`src/rtl/io_handler.sv`:
```
// User I/O front end: debounced mode-select button stepping a one-hot mode
// register, mode LEDs, and a pulse-stretched communication-activity LED.
module io_handler #(
    parameter int unsigned MODE_WIDTH        = 4,
    parameter bit          BUTTON_ACTIVE_LOW = 1'b1,
    parameter int unsigned DEBOUNCE_COUNT    = 8,
    parameter int unsigned COMM_LED_HOLD     = 1_200_000
) (
    input  logic                  sys_clk,
    input  logic                  sys_rst,
    input  logic                  mode_select_btn,
    input  logic                  comm_active,
    output logic [MODE_WIDTH-1:0] mode_select,
    output logic [MODE_WIDTH-1:0] mode_leds,
    output logic                  comm_active_led
);

    localparam int unsigned DB_W   = $clog2(DEBOUNCE_COUNT + 1);
    localparam int unsigned HOLD_W = (COMM_LED_HOLD > 0) ? $clog2(COMM_LED_HOLD + 1) : 1;

    localparam logic              BTN_RELEASED = BUTTON_ACTIVE_LOW;
    localparam logic [DB_W-1:0]   DB_LAST      = DB_W'(DEBOUNCE_COUNT - 1);
    localparam logic [HOLD_W-1:0] HOLD_LOAD    = HOLD_W'(COMM_LED_HOLD);

    logic                  sync1_q, sync1_d;
    logic                  sync2_q, sync2_d;
    logic                  db_q, db_d;
    logic [DB_W-1:0]       db_cnt_q, db_cnt_d;
    logic [MODE_WIDTH-1:0] mode_q, mode_d;
    logic [HOLD_W-1:0]     hold_q, hold_d;
    logic                  led_q, led_d;

    logic                  btn_pressed;
    logic                  press_edge;

    // Synchronize, normalise to pressed=1, debounce, and step the mode.
    always_comb begin
        sync1_d     = mode_select_btn;
        sync2_d     = sync1_q;
        btn_pressed = sync2_q ^ BUTTON_ACTIVE_LOW;
        db_d        = db_q;
        db_cnt_d    = '0;

        if (btn_pressed != db_q) begin
            if (db_cnt_q == DB_LAST) begin
                db_d = ~db_q;
            end else begin
                db_cnt_d = db_cnt_q + DB_W'(1);
            end
        end

        press_edge = db_d & ~db_q;
        mode_d     = mode_q;
        if (press_edge) begin
            mode_d = {mode_q[MODE_WIDTH-2:0], mode_q[MODE_WIDTH-1]};
        end
    end

    // Activity LED: reload on activity, count down the stretch afterwards.
    always_comb begin
        hold_d = hold_q;
        led_d  = 1'b0;
        if (comm_active) begin
            hold_d = HOLD_LOAD;
            led_d  = 1'b1;
        end else if (hold_q != '0) begin
            hold_d = hold_q - HOLD_W'(1);
            led_d  = 1'b1;
        end
    end

    always_ff @(posedge sys_clk) begin
        if (sys_rst) begin
            sync1_q  <= BTN_RELEASED;
            sync2_q  <= BTN_RELEASED;
            db_q     <= 1'b0;
            db_cnt_q <= '0;
            mode_q   <= MODE_WIDTH'(1);
            hold_q   <= '0;
            led_q    <= 1'b0;
        end else begin
            sync1_q  <= sync1_d;
            sync2_q  <= sync2_d;
            db_q     <= db_d;
            db_cnt_q <= db_cnt_d;
            mode_q   <= mode_d;
            hold_q   <= hold_d;
            led_q    <= led_d;
        end
    end

    assign mode_select     = mode_q;
    assign mode_leds       = mode_q;
    assign comm_active_led = led_q;

endmodule

```
`config.mk`:
```
export PLATFORM = ihp-sg13g2
export DESIGN_NAME = io_handler
export DESIGN_NICKNAME = d
export VERILOG_FILES = /design/src/rtl/io_handler.sv
export SDC_FILE = /design/constraint.sdc
export NUM_CORES = 1
export LEC_CHECK = 0
export BUFFER_PORTS_ARGS = -buffer_cell sg13g2_buf_2
export CAP_MARGIN = 20
export CORE_MARGIN = 20
export CORE_UTILIZATION = 30
export CTS_CLUSTER_SIZE = 6
export DETAILED_ROUTE_END_ITERATION = 6
export SYNTH_ARGS = -nofsm -noshare
export SYNTH_HDL_FRONTEND = slang
export SYNTH_SLANG_ARGS = --single-unit
```
`constraint.sdc`:
```
create_clock -name sys_clk -period 2.96 [get_ports sys_clk]
set_input_delay 0.888 -clock sys_clk [delete_from_list [all_inputs] [get_ports sys_clk]]
set_output_delay 0.888 -clock sys_clk [all_outputs]
set_load 0.1 [all_outputs]
```
# After elaboration in Yosys (flattened, before gate mapping)
# Cells that the tools add are included.
[totals]
register_bits = 33
input_bits = 4
out_inout_bits = 9
[classes]
n_addsub = 2
n_eq_ne = 2
mux = 6
bitwise = 4
n_reduce_logical = 4
[ops]
columns = ["op", "n"]
rows = [
  ["21-bit two-way mux", 2],
  ["21-bit nonzero test", 1],
  ["21-bit by 1-bit subtractor with 21-bit output, second input constant", 1],
  ["4-bit by 1-bit adder with 4-bit output, second input constant", 1],
  ["4-bit by 3-bit == test with 1-bit output, second input constant", 1],
  ["1-bit two-way mux", 4],
  ["1-bit inverter", 3],
  ["3-bit OR reduction", 1],
  ["2-bit nonzero test", 1],
  ["2-bit OR reduction", 1],
  ["1-bit AND", 1],
  ["1-bit inequality test", 1],
]

# Logic depth before layout (Yosys ltp)
# Gate-level depths: netlist of run 1.
[logic_depth]
word_depth = 4
ltp_mapped = 6
depth_no_buf = 4

# Worst setup path before layout of run 1
# OpenSTA, ideal clock, no wires.
[synth_path]
kind = "register -> output"
startpoint = "register mode_q[0], in the netlist mode_leds[0]"
endpoint = "output mode_select[0]"
arrival_time_ns = 0.881
required_ns = 2.072
slack_ns = 1.191
stages_incl_launch_ff = 2
n_path_buf = 1
cell_sequence = "dfrbpq_1 > buf_1"
[synth_lines]
columns = ["element", "line_no", "text"]
rows = [
  ["from (decl)", "29", "logic [MODE_WIDTH-1:0] mode_q, mode_d;"],
  ["from (signal assigned)", "86", "mode_q <= mode_d;"],
  ["to (decl)", "13", "output logic [MODE_WIDTH-1:0] mode_select,"],
]
# No word-level cell between the ends.

# Worst setup path after layout of run 1
[layout_path]
startpoint = "register hold_q[10]"
endpoint = "register hold_q[5]"
[layout_between]
elab_chain_cells = 1
[layout_rtl]
columns = ["element", "line_no", "text"]
rows = [
  ["from (decl)", "30", "logic [HOLD_W-1:0] hold_q, hold_d;"],
  ["from (signal assigned)", "87", "hold_q <= hold_d;"],
  ["21-bit nonzero test", "66", "end else if (hold_q != '0) begin"],
]
# Every way passes these cells.
# A chain may end at the register's enable or synchronous reset.

==> flow_summary.toml, run 1 <==
[global_routing]
grtUsageTotal_pct = 3.82
grt_max_degree = 9
grt_pass1_wl_um = 8500
antenna_found_initial = 0
grt_overflow = 0
first_global_vias = 1436

[worst_setup_path]
end_kind = "flop"
cp-endpoint = "hold_q[5]$_SDFFE_PP0P_"
ff2ff_path_depth = 4
required_ps = 3070
path_max_fanout = 8
r2r_slack_ps = 1320
arrival_ps = 1750
crit_start = "hold_q[10]$_SDFFE_PP0P_"
r2r-end = "hold_q[5]$_SDFFE_PP0P_"
startpoint_type = "flop"
crit_type = "flop to flop"
r2r_start = "hold_q[10]$_SDFFE_PP0P_"

[synthesis]
seq_area_frac_synth_pct = 50.8
synth_top_area_cell = "dfrbpq_1"
yosys-top-cells-area = "dfrbpq_1, a21oi_1, nor3_1"
synth-seq-cells = 33
yosysMostFrequentCell = "dfrbpq_1"
yosysWarnings = 1
synthTopCellsByCount = "dfrbpq_1, a21oi_1, nor3_1"
syn_avg_cell_area_um2 = 16.8
syn-cell-area_um2 = 3180
synth_top_area_share_pct = 50.8
post_synth_num_cell_types = 31
synth-main-ff-cell = "dfrbpq_1"
synth_cells = 189

[placement]
dp_hpwl_um = 3820
gp_congestion = 0.456
io_buffers = 12

[power]
power.total_mw = 0.991
leakagePower_nw = 408
power.density_nw_per_um2 = 271
ir_drop_uv = 2130

[clock_tree]
path_clk_slew_ps = 40
cts_resized = 0
cts_hold_buf = 0
cts_root_buf = "buf_4"
cts_max_level = 3
clock_sinks = 33
cts_setup_buffers = 0
clockBufferDepth = 2
clock_latency_ps = 230
cts_buffers = 9
cts_tree = "built"

[routing]
wl_metal3_um = 2380
post-route-drc-count = 0
finalWirelength_um = 5190
wl_metal4_um = 69
top_layer = "Metal4"
firstDrtPassIters = 4
vias = 1426
ant_nets = 0
drt-metal2-wl_um = 2740
drt_iter0_drc = 63
wl_per_cell_um = 21.2
vias_per_cell = 5.82

[layout]
antenna-diode-count = 0
syn_to_final_growth_pct = 14.8
drive_above_1_share_pct = 11.8
final_nets = 244

[die]
pin_count = 13
core_area_um2 = 10100
nWellTaps = 0
initial_core_util_pct = 31.5
dieArea_um2 = 20400
die_y_um = 143
row_count = 26
die_w_um = 143

[sta]
drv_fanout = 0
rsz0062_at_grt = "false"
hold_viol_final = 0
post-route-period-util_pct = 55.4
finalMaxSlewViolations = 0
maxSlewHeadroom_pct = 81.3
setup_tns_ps = 0
setup_viol = 0
fmax_mhz = 610
period_needed_ps = 1640
finClkSkew_ps = 6.85
worst_pin_slew_ps = 470

[job]
drv_cap = 0

[hold_path]
hold_path.class = "flop to flop"
hold_depth = 1

[run_status]
status = "completed"
layer usage:
metal   vias up  track usage, %
Metal3       15            6.50
Metal1      780               -
Metal4        0               0
Metal2      631            9.08
Metal5        -               0
cell usage in the layout, fill, tap and decap left out, drive strengths merged:
master	synthesis	routed
a21o	1	1
a21oi	18	18
a221oi	1	1
a22oi	2	2
and2	7	7
and4	4	4
buf	10	27
dfrbpq	33	33
inv	4	11
mux2	5	5
nand2	15	15
nand2b	6	6
nand3	10	10
nand3b	1	1
nand4	3	3
nor2	13	13
nor3	16	16
nor4	10	10
o21ai	10	10
or2	8	8
or3	4	4
or4	4	4
tiehi	1	33
xnor2	2	2
xor2	1	1
kinds of logic (layout without fill, tap and decap cells):
kind of cell | after synthesis | count (layout) | share of synthesized area, %
XOR/XNOR | 3 | 3 | 1.37
flip-flops | 33 | 33 | 50.8
multiplexers | 5 | 5 | 2.85
AO/OA/AOI/OAI | 32 | 32 | 9.52
AND/OR/NAND/NOR | 101 | 101 | 32.0
other | 1 | 33 | 0.228
buffers and inverters | 14 | 38 | 3.25
state kept, by name (all words and copies together), names as in the netlist:
name             count
db_cnt_q             4
hold_q              21
db_q                 1
sync2_q              1
comm_active_led      1
sync1_q              1
mode_leds            4
power breakdown:
part	total [mW]	switching [mW]	internal [mW]
sequential	0.648	0.0189	0.629
combinational	0.110	0.0686	0.0417
clock	0.233	0.114	0.118
total	0.991	0.202	0.789
critical path, stage by stage (launching register included):
cell and delay, ps:
dfrbpq_1 220, nor4_2 320, nand4_1 500, o21ai_1 270, mux2_1 200
final cells by class:
type                    instances  area, µm²
clock buffers                   9        131
multi-input cells             141       1460
inverters                       4       21.8
tie cells                      33        240
clock inverters                 7       38.1
repair buffers                 18        152
fillers                       680       6440
flip-flops and latches         33       1620
per-stage QoR:
step | worst slack (ps) | utilization [%] | area (µm²) | hold WS [ps] | std cells
6_report | 1320 | 36.2 | 3650 | 287 | 245
5_1_grt | 1190 | 36.2 | 3650 | 305 | 245
4_1_cts | 1340 | 36.2 | 3650 | 291 | 245
3_3_place_gp | 1150 | 34.5 | 3490 | 271 | 229
2_1_floorplan | 1190 | - | 3410 | 266 | 221
3_5_place_dp | 1140 | 34.5 | 3490 | 276 | 229
how the worst min path moves through the flow:
stage                               to  slack [ps]          startpoint
floorplan           sync2_q$_SDFF_PP1_         270  sync1_q$_SDFF_PP1_
global placement    sync2_q$_SDFF_PP1_         270  sync1_q$_SDFF_PP1_
detailed placement  sync2_q$_SDFF_PP1_         280  sync1_q$_SDFF_PP1_
CTS                 sync2_q$_SDFF_PP1_         290  sync1_q$_SDFF_PP1_
global route        sync2_q$_SDFF_PP1_         300  sync1_q$_SDFF_PP1_
finish              sync2_q$_SDFF_PP1_         290  sync1_q$_SDFF_PP1_
Note: power is estimated with default switching activity, not from simulation.
==> inputs of run 2 (changes only) <==
- clock period: 2.96 -> 1.66 ns (I/O delays scaled with it)
==> run 2 against run 1 <==
Against the previous run:
- first-iteration DRC count grew 9.5%
- cell area up 0.20%
- hold slack worse by 3.8 ps
- power rose by 78%
- critical path type unchanged
- highest routed layer unchanged
==> flow_summary.toml, run 2 (synthesis gave the netlist of run 1 again) <==
[die]
row_count = 26
initial_core_util_pct = 31.5
core_area_um2 = 10100
dieArea_um2 = 20400
die_y_um = 143
nWellTaps = 0
die_w_um = 143
pin_count = 13

[routing]
drt_iter0_drc = 69
finalWirelength_um = 5440
wl_per_cell_um = 22.1
ant_nets = 0
firstDrtPassIters = 4
vias_per_cell = 5.98
post-route-drc-count = 0
vias = 1472

[placement]
dp.cells = 230
io_buffers = 12
dp_hpwl_um = 3930
place_ws_ps = 292
gp_congestion = 0.456
place_area_um2 = 3490

[worst_setup_path]
r2r_slack_ps = 290
required_ps = 1760
startpoint_type = "flop"
r2r-end = "comm_active_led$_SDFF_PP0_"
path_max_fanout = 8
crit_type = "flop to flop"
ff2ff_path_depth = 5
crit_start = "hold_q[7]$_SDFFE_PP0P_"
end_kind = "flop"
r2r_start = "hold_q[7]$_SDFFE_PP0P_"
arrival_ps = 1460

[global_routing]
grt_pass1_wl_um = 9000
grtUsageTotal_pct = 4.04
first_global_vias = 1508
grt_max_degree = 9
antenna_found_initial = 0
grt_overflow = 0

[hold_path]
hold_depth = 1
hold_path.class = "flop to flop"
hold_end = "sync2_q$_SDFF_PP1_"
min-delay-start = "sync1_q$_SDFF_PP1_"

[layout]
drive_above_1_share_pct = 11.8
largest_reg_flops = 21
final_cell_mix = "dfrbpq_1, tiehi, a21oi_1, nor3_1, nand2_1"
final_nets = 245
multi_input_area_um2 = 1460
fin_area_um2 = 3660
syn_to_final_growth_pct = 15.1
antenna-diode-count = 0
utilization_pct = 36.3
instances_no_fill = 246
num-fill-cells = 650
regArea_um2 = 1620
top_register = "hold_q"

[sta]
rsz0062_at_grt = "false"
worst_pin_slew_ps = 331
period_needed_ps = 1370
maxSlewHeadroom_pct = 86.8
setup_ws_ps = 295
drv_fanout = 0
setup_viol = 0
fmax_mhz = 733
timing.hold.ws_ps = 284
post-route-period-util_pct = 82.2
finalMaxSlewViolations = 0
hold_viol_final = 0
finClkSkew_ps = 3.91
setup_tns_ps = 0

[clock_tree]
cts_max_level = 3
clock_latency_ps = 230
cts_setup_buffers = 0
path_clk_slew_ps = 40
cts_hold_buf = 0
cts_buffers = 9
cts_root_buf = "buf_4"
cts_tree = "built"
clock_sinks = 33
cts_resized = 0
clockBufferDepth = 2

[power]
p_sw_share_pct = 20.4
leakagePower_nw = 414
clkPwrFrac_pct = 23.3
seqPwrFrac_pct = 65.4
ir_drop_uv = 2590
p_switching_mw = 0.361
internal_power_mw = 1.41
power.density_nw_per_um2 = 483
p_comb_share_pct = 11.4
power.total_mw = 1.77

[run_status]
status = "completed"

[job]
drv_cap = 0
## run 2: cell count changes in the layout (fill, tap and decap cells not counted)
cell,delta
buf_1,+1
## run 2: final cells by class
class	count	area share [%]
Clock buffer	9	3.57
Sequential cell	33	44.2
Clock inverter	7	1.04
Timing Repair Buffer	19	4.36
Inverter	4	0.595
Tie cell	33	6.54
Multi-Input combinational cell	141	39.7
## run 2: worst max-delay path by stage
| stage | to | slack [ps] | cells past startpoint |
|---|---|---|---|
| final | comm_active_led$_SDFF_PP0_ | 290 | 5 |
| after global routing | comm_active_led$_SDFF_PP0_ | 190 | 5 |
| after detailed placement | hold_q[10]$_SDFFE_PP0P_ | 290 | 6 |
| after CTS | comm_active_led$_SDFF_PP0_ | 310 | 5 |
| after global placement | comm_active_led$_SDFF_PP0_ | 330 | 5 |
| after floorplan | mode_select[0] | 280 | 1 |
## run 2: power groups by stage
| stage | clock network [mW] | registers, mW | logic [mW] |
|---|---|---|---|
| after floorplan | 0 | 1.16 | 0.153 |
| after global placement | 0 | 1.17 | 0.194 |
| after detailed placement | 0 | 1.17 | 0.195 |
| after CTS | 0.429 | 1.16 | 0.197 |
| after global routing | 0.470 | 1.16 | 0.220 |
| final | 0.411 | 1.16 | 0.201 |
## run 2: metal layers
layer / track usage (%) / routed length [µm] / part of all wire (%)
Metal4: 0 / 58 / 1.1
Metal3: 6.85 / 2480 / 46
Metal5: 0 / 0 / 0
Metal2: 9.63 / 2900 / 53
## run 2: worst max-delay path, stage by stage (launching register included)
cell	delay, ps
dfrbpq_1	210
nor4_2	270
nand3b_1	220
buf_1	210
nor3_1	190
a21oi_1	130
==> inputs of run 3 (changes only) <==
- clock period: 1.66 -> 1.11 ns (I/O delays scaled with it)
==> run 3 against run 2 <==
Against the previous run:
- the run now ends with setup timing unresolved
- hold slack lost 14 ps
- sequential power grew 48%
- final cell count grew 16%
- clock skew shrank 1.1 ps
- critical path depth shrank 1
- utilization grew 4.1 points
- count of clock-buffer cells in the layout is the same
- cell area grew 11%
- largest power group unchanged
- highest routed layer unchanged
==> flow_summary.toml, run 3 (synthesis gave the netlist of run 1 again) <==
[worst_setup_path]
critPathSlowestCell = "or4_1"
cp_cell_sequence = "or4_1 > nor3_2 > nand3_1 > mux2_1"
r2r-end = "hold_q[13]$_SDFFE_PP0P_"
ff2ff_path_depth = 4
crit_type = "flop to flop"
critPathBufInv = 0
cp_num_cells = 4
path_max_fanout = 6
startpoint_type = "flop"
crit_family = "simple AND/OR/NAND/NOR gates"
slowest_delay_ps = 290
r2r_slack_ps = -6
r2r_start = "hold_q[3]$_SDFFE_PP0P_"
required_ps = 1220
arrival_ps = 1230
end_kind = "flop"

[clock_tree]
clockBufferDepth = 2
cts_tree = "built"
cts_hold_buf = 0
path_clk_slew_ps = 40
cts_root_buf = "buf_4"
clock_latency_ps = 230
cts_max_level = 3
clock_sinks = 33
cts_buffers = 9

[routing]
post-route-drc-count = 0
finalWirelength_um = 5820
vias_per_cell = 5.49
wl_per_cell_um = 20.4
ant_nets = 0
drt_iter0_drc = 54
wl_metal4_um = 225
wl_metal3_um = 2430
drt-metal2-wl_um = 3170
firstDrtPassIters = 4
vias = 1570

[die]
core_area_um2 = 10100
pin_count = 13
dieArea_um2 = 20400
row_count = 26
initial_core_util_pct = 31.5
nWellTaps = 0
die_y_um = 143
die_w_um = 143

[sta]
drv_fanout = 0
worst_pin_slew_ps = 302
post-route-period-util_pct = 101
hold_viol_final = 0
finalMaxSlewViolations = 0
setup_viol = 1
timing.hold.ws_ps = 270
finClkSkew_ps = 2.77
setup_ws_ps = -5.93
fmax_mhz = 896
setup_tns_ps = -5.93
maxSlewHeadroom_pct = 88.0
period_needed_ps = 1120
rsz0062_at_grt = "true"

[layout]
largest_reg_flops = 21
final_nets = 285
drive_above_1_share_pct = 18.5
antenna-diode-count = 0
instances_no_fill = 286
top_register = "hold_q"
final_cell_mix = "buf_1, tiehi, dfrbpq_1, buf_2, a21oi_1"
syn_to_final_growth_pct = 28.0
layout_commonest_cell = "buf_1"

[power]
ir_drop_uv = 7700
power.total_mw = 2.76
leakagePower_nw = 390
power.density_nw_per_um2 = 677

[placement]
dp_hpwl_um = 4320
gp_congestion = 0.454
dp.cells = 263
io_buffers = 12
place_ws_ps = -19.8

[global_routing]
grt_max_degree = 9
grt_overflow = 0
grtUsageTotal_pct = 4.14
antenna_found_initial = 0
first_global_vias = 1607
grt_pass1_wl_um = 9270

[hold_path]
hold_path.class = "input port to flop"
hold_depth = 2
min-delay-start = "mode_select_btn"
hold_end = "sync1_q$_SDFF_PP1_"

[run_status]
status = "finished with violations"
violations = "setup timing"

[job]
drv_cap = 0
==> run 3: cell count changes in the layout (fill, tap and decap cells not counted), sizes merged <==
cell | before | now
buf | 28 | 68
==> run 3: worst register-to-register path, delay by kind of cell (launching register included) <==
family / cells / stage delay (ps)
and+or+nand+nor: 3 / 650
muxes: 1 / 160
DFF: 1 / 200
==> run 3: worst max-delay path by stage <==
stage | from | endpoint | slack [ps]
6_report | hold_q[3]$_SDFFE_PP0P_ | hold_q[13]$_SDFFE_PP0P_ | -6
4_1_cts | hold_q[9]$_SDFFE_PP0P_ | hold_q[19]$_SDFFE_PP0P_ | -4
3_3_place_gp | comm_active | hold_q[1]$_SDFFE_PP0P_ | 20
3_5_place_dp | hold_q[9]$_SDFFE_PP0P_ | hold_q[13]$_SDFFE_PP0P_ | -20
5_1_grt | hold_q[9]$_SDFFE_PP0P_ | hold_q[5]$_SDFFE_PP0P_ | -60
2_1_floorplan | mode_leds[0]$_SDFFE_PP1P_ | mode_select[0] | 3
==> run 3: through the flow <==
stage / instance area (µm²) / utilization, %
finish: 4070 / 40.3
global placement: 3740 / 37.1
floorplan: 3420 / -
global route: 4070 / 40.3
CTS: 3930 / 38.9
detailed placement: 3740 / 37.1
==> run 3: per-layer routing <==
layer   track usage (%)  up-vias  part of all wire [%]
Metal1                -      866                     -
Metal2             10.2      661                    54
Metal3             6.66       43                    42
Metal4            0.139        0                   3.9
Metal5                0        -                     0
==> run 3: layout make-up <==
class / count / area (µm²)
tie: 33 / 240
multi-input combinational: 141 / 1530
fill: 650 / 6020
timing repair buffer: 59 / 486
clock buffer: 9 / 131
sequential: 33 / 1620
clock inverter: 7 / 38.1
inverter: 4 / 21.8
==> run 3: where the power goes <==
group	total, mW	internal, mW	switching, mW
Clock	0.614	0.315	0.298
Sequential	1.72	1.68	0.0368
Combinational	0.425	0.182	0.244
==> run 3: repair_timing <==
item | in CTS | in global routing
endpoints found under the setup margin | 4 | 21
pin swaps | 1 | 20
gates resized for setup | 3 | 18
setup buffers | 1 | 6
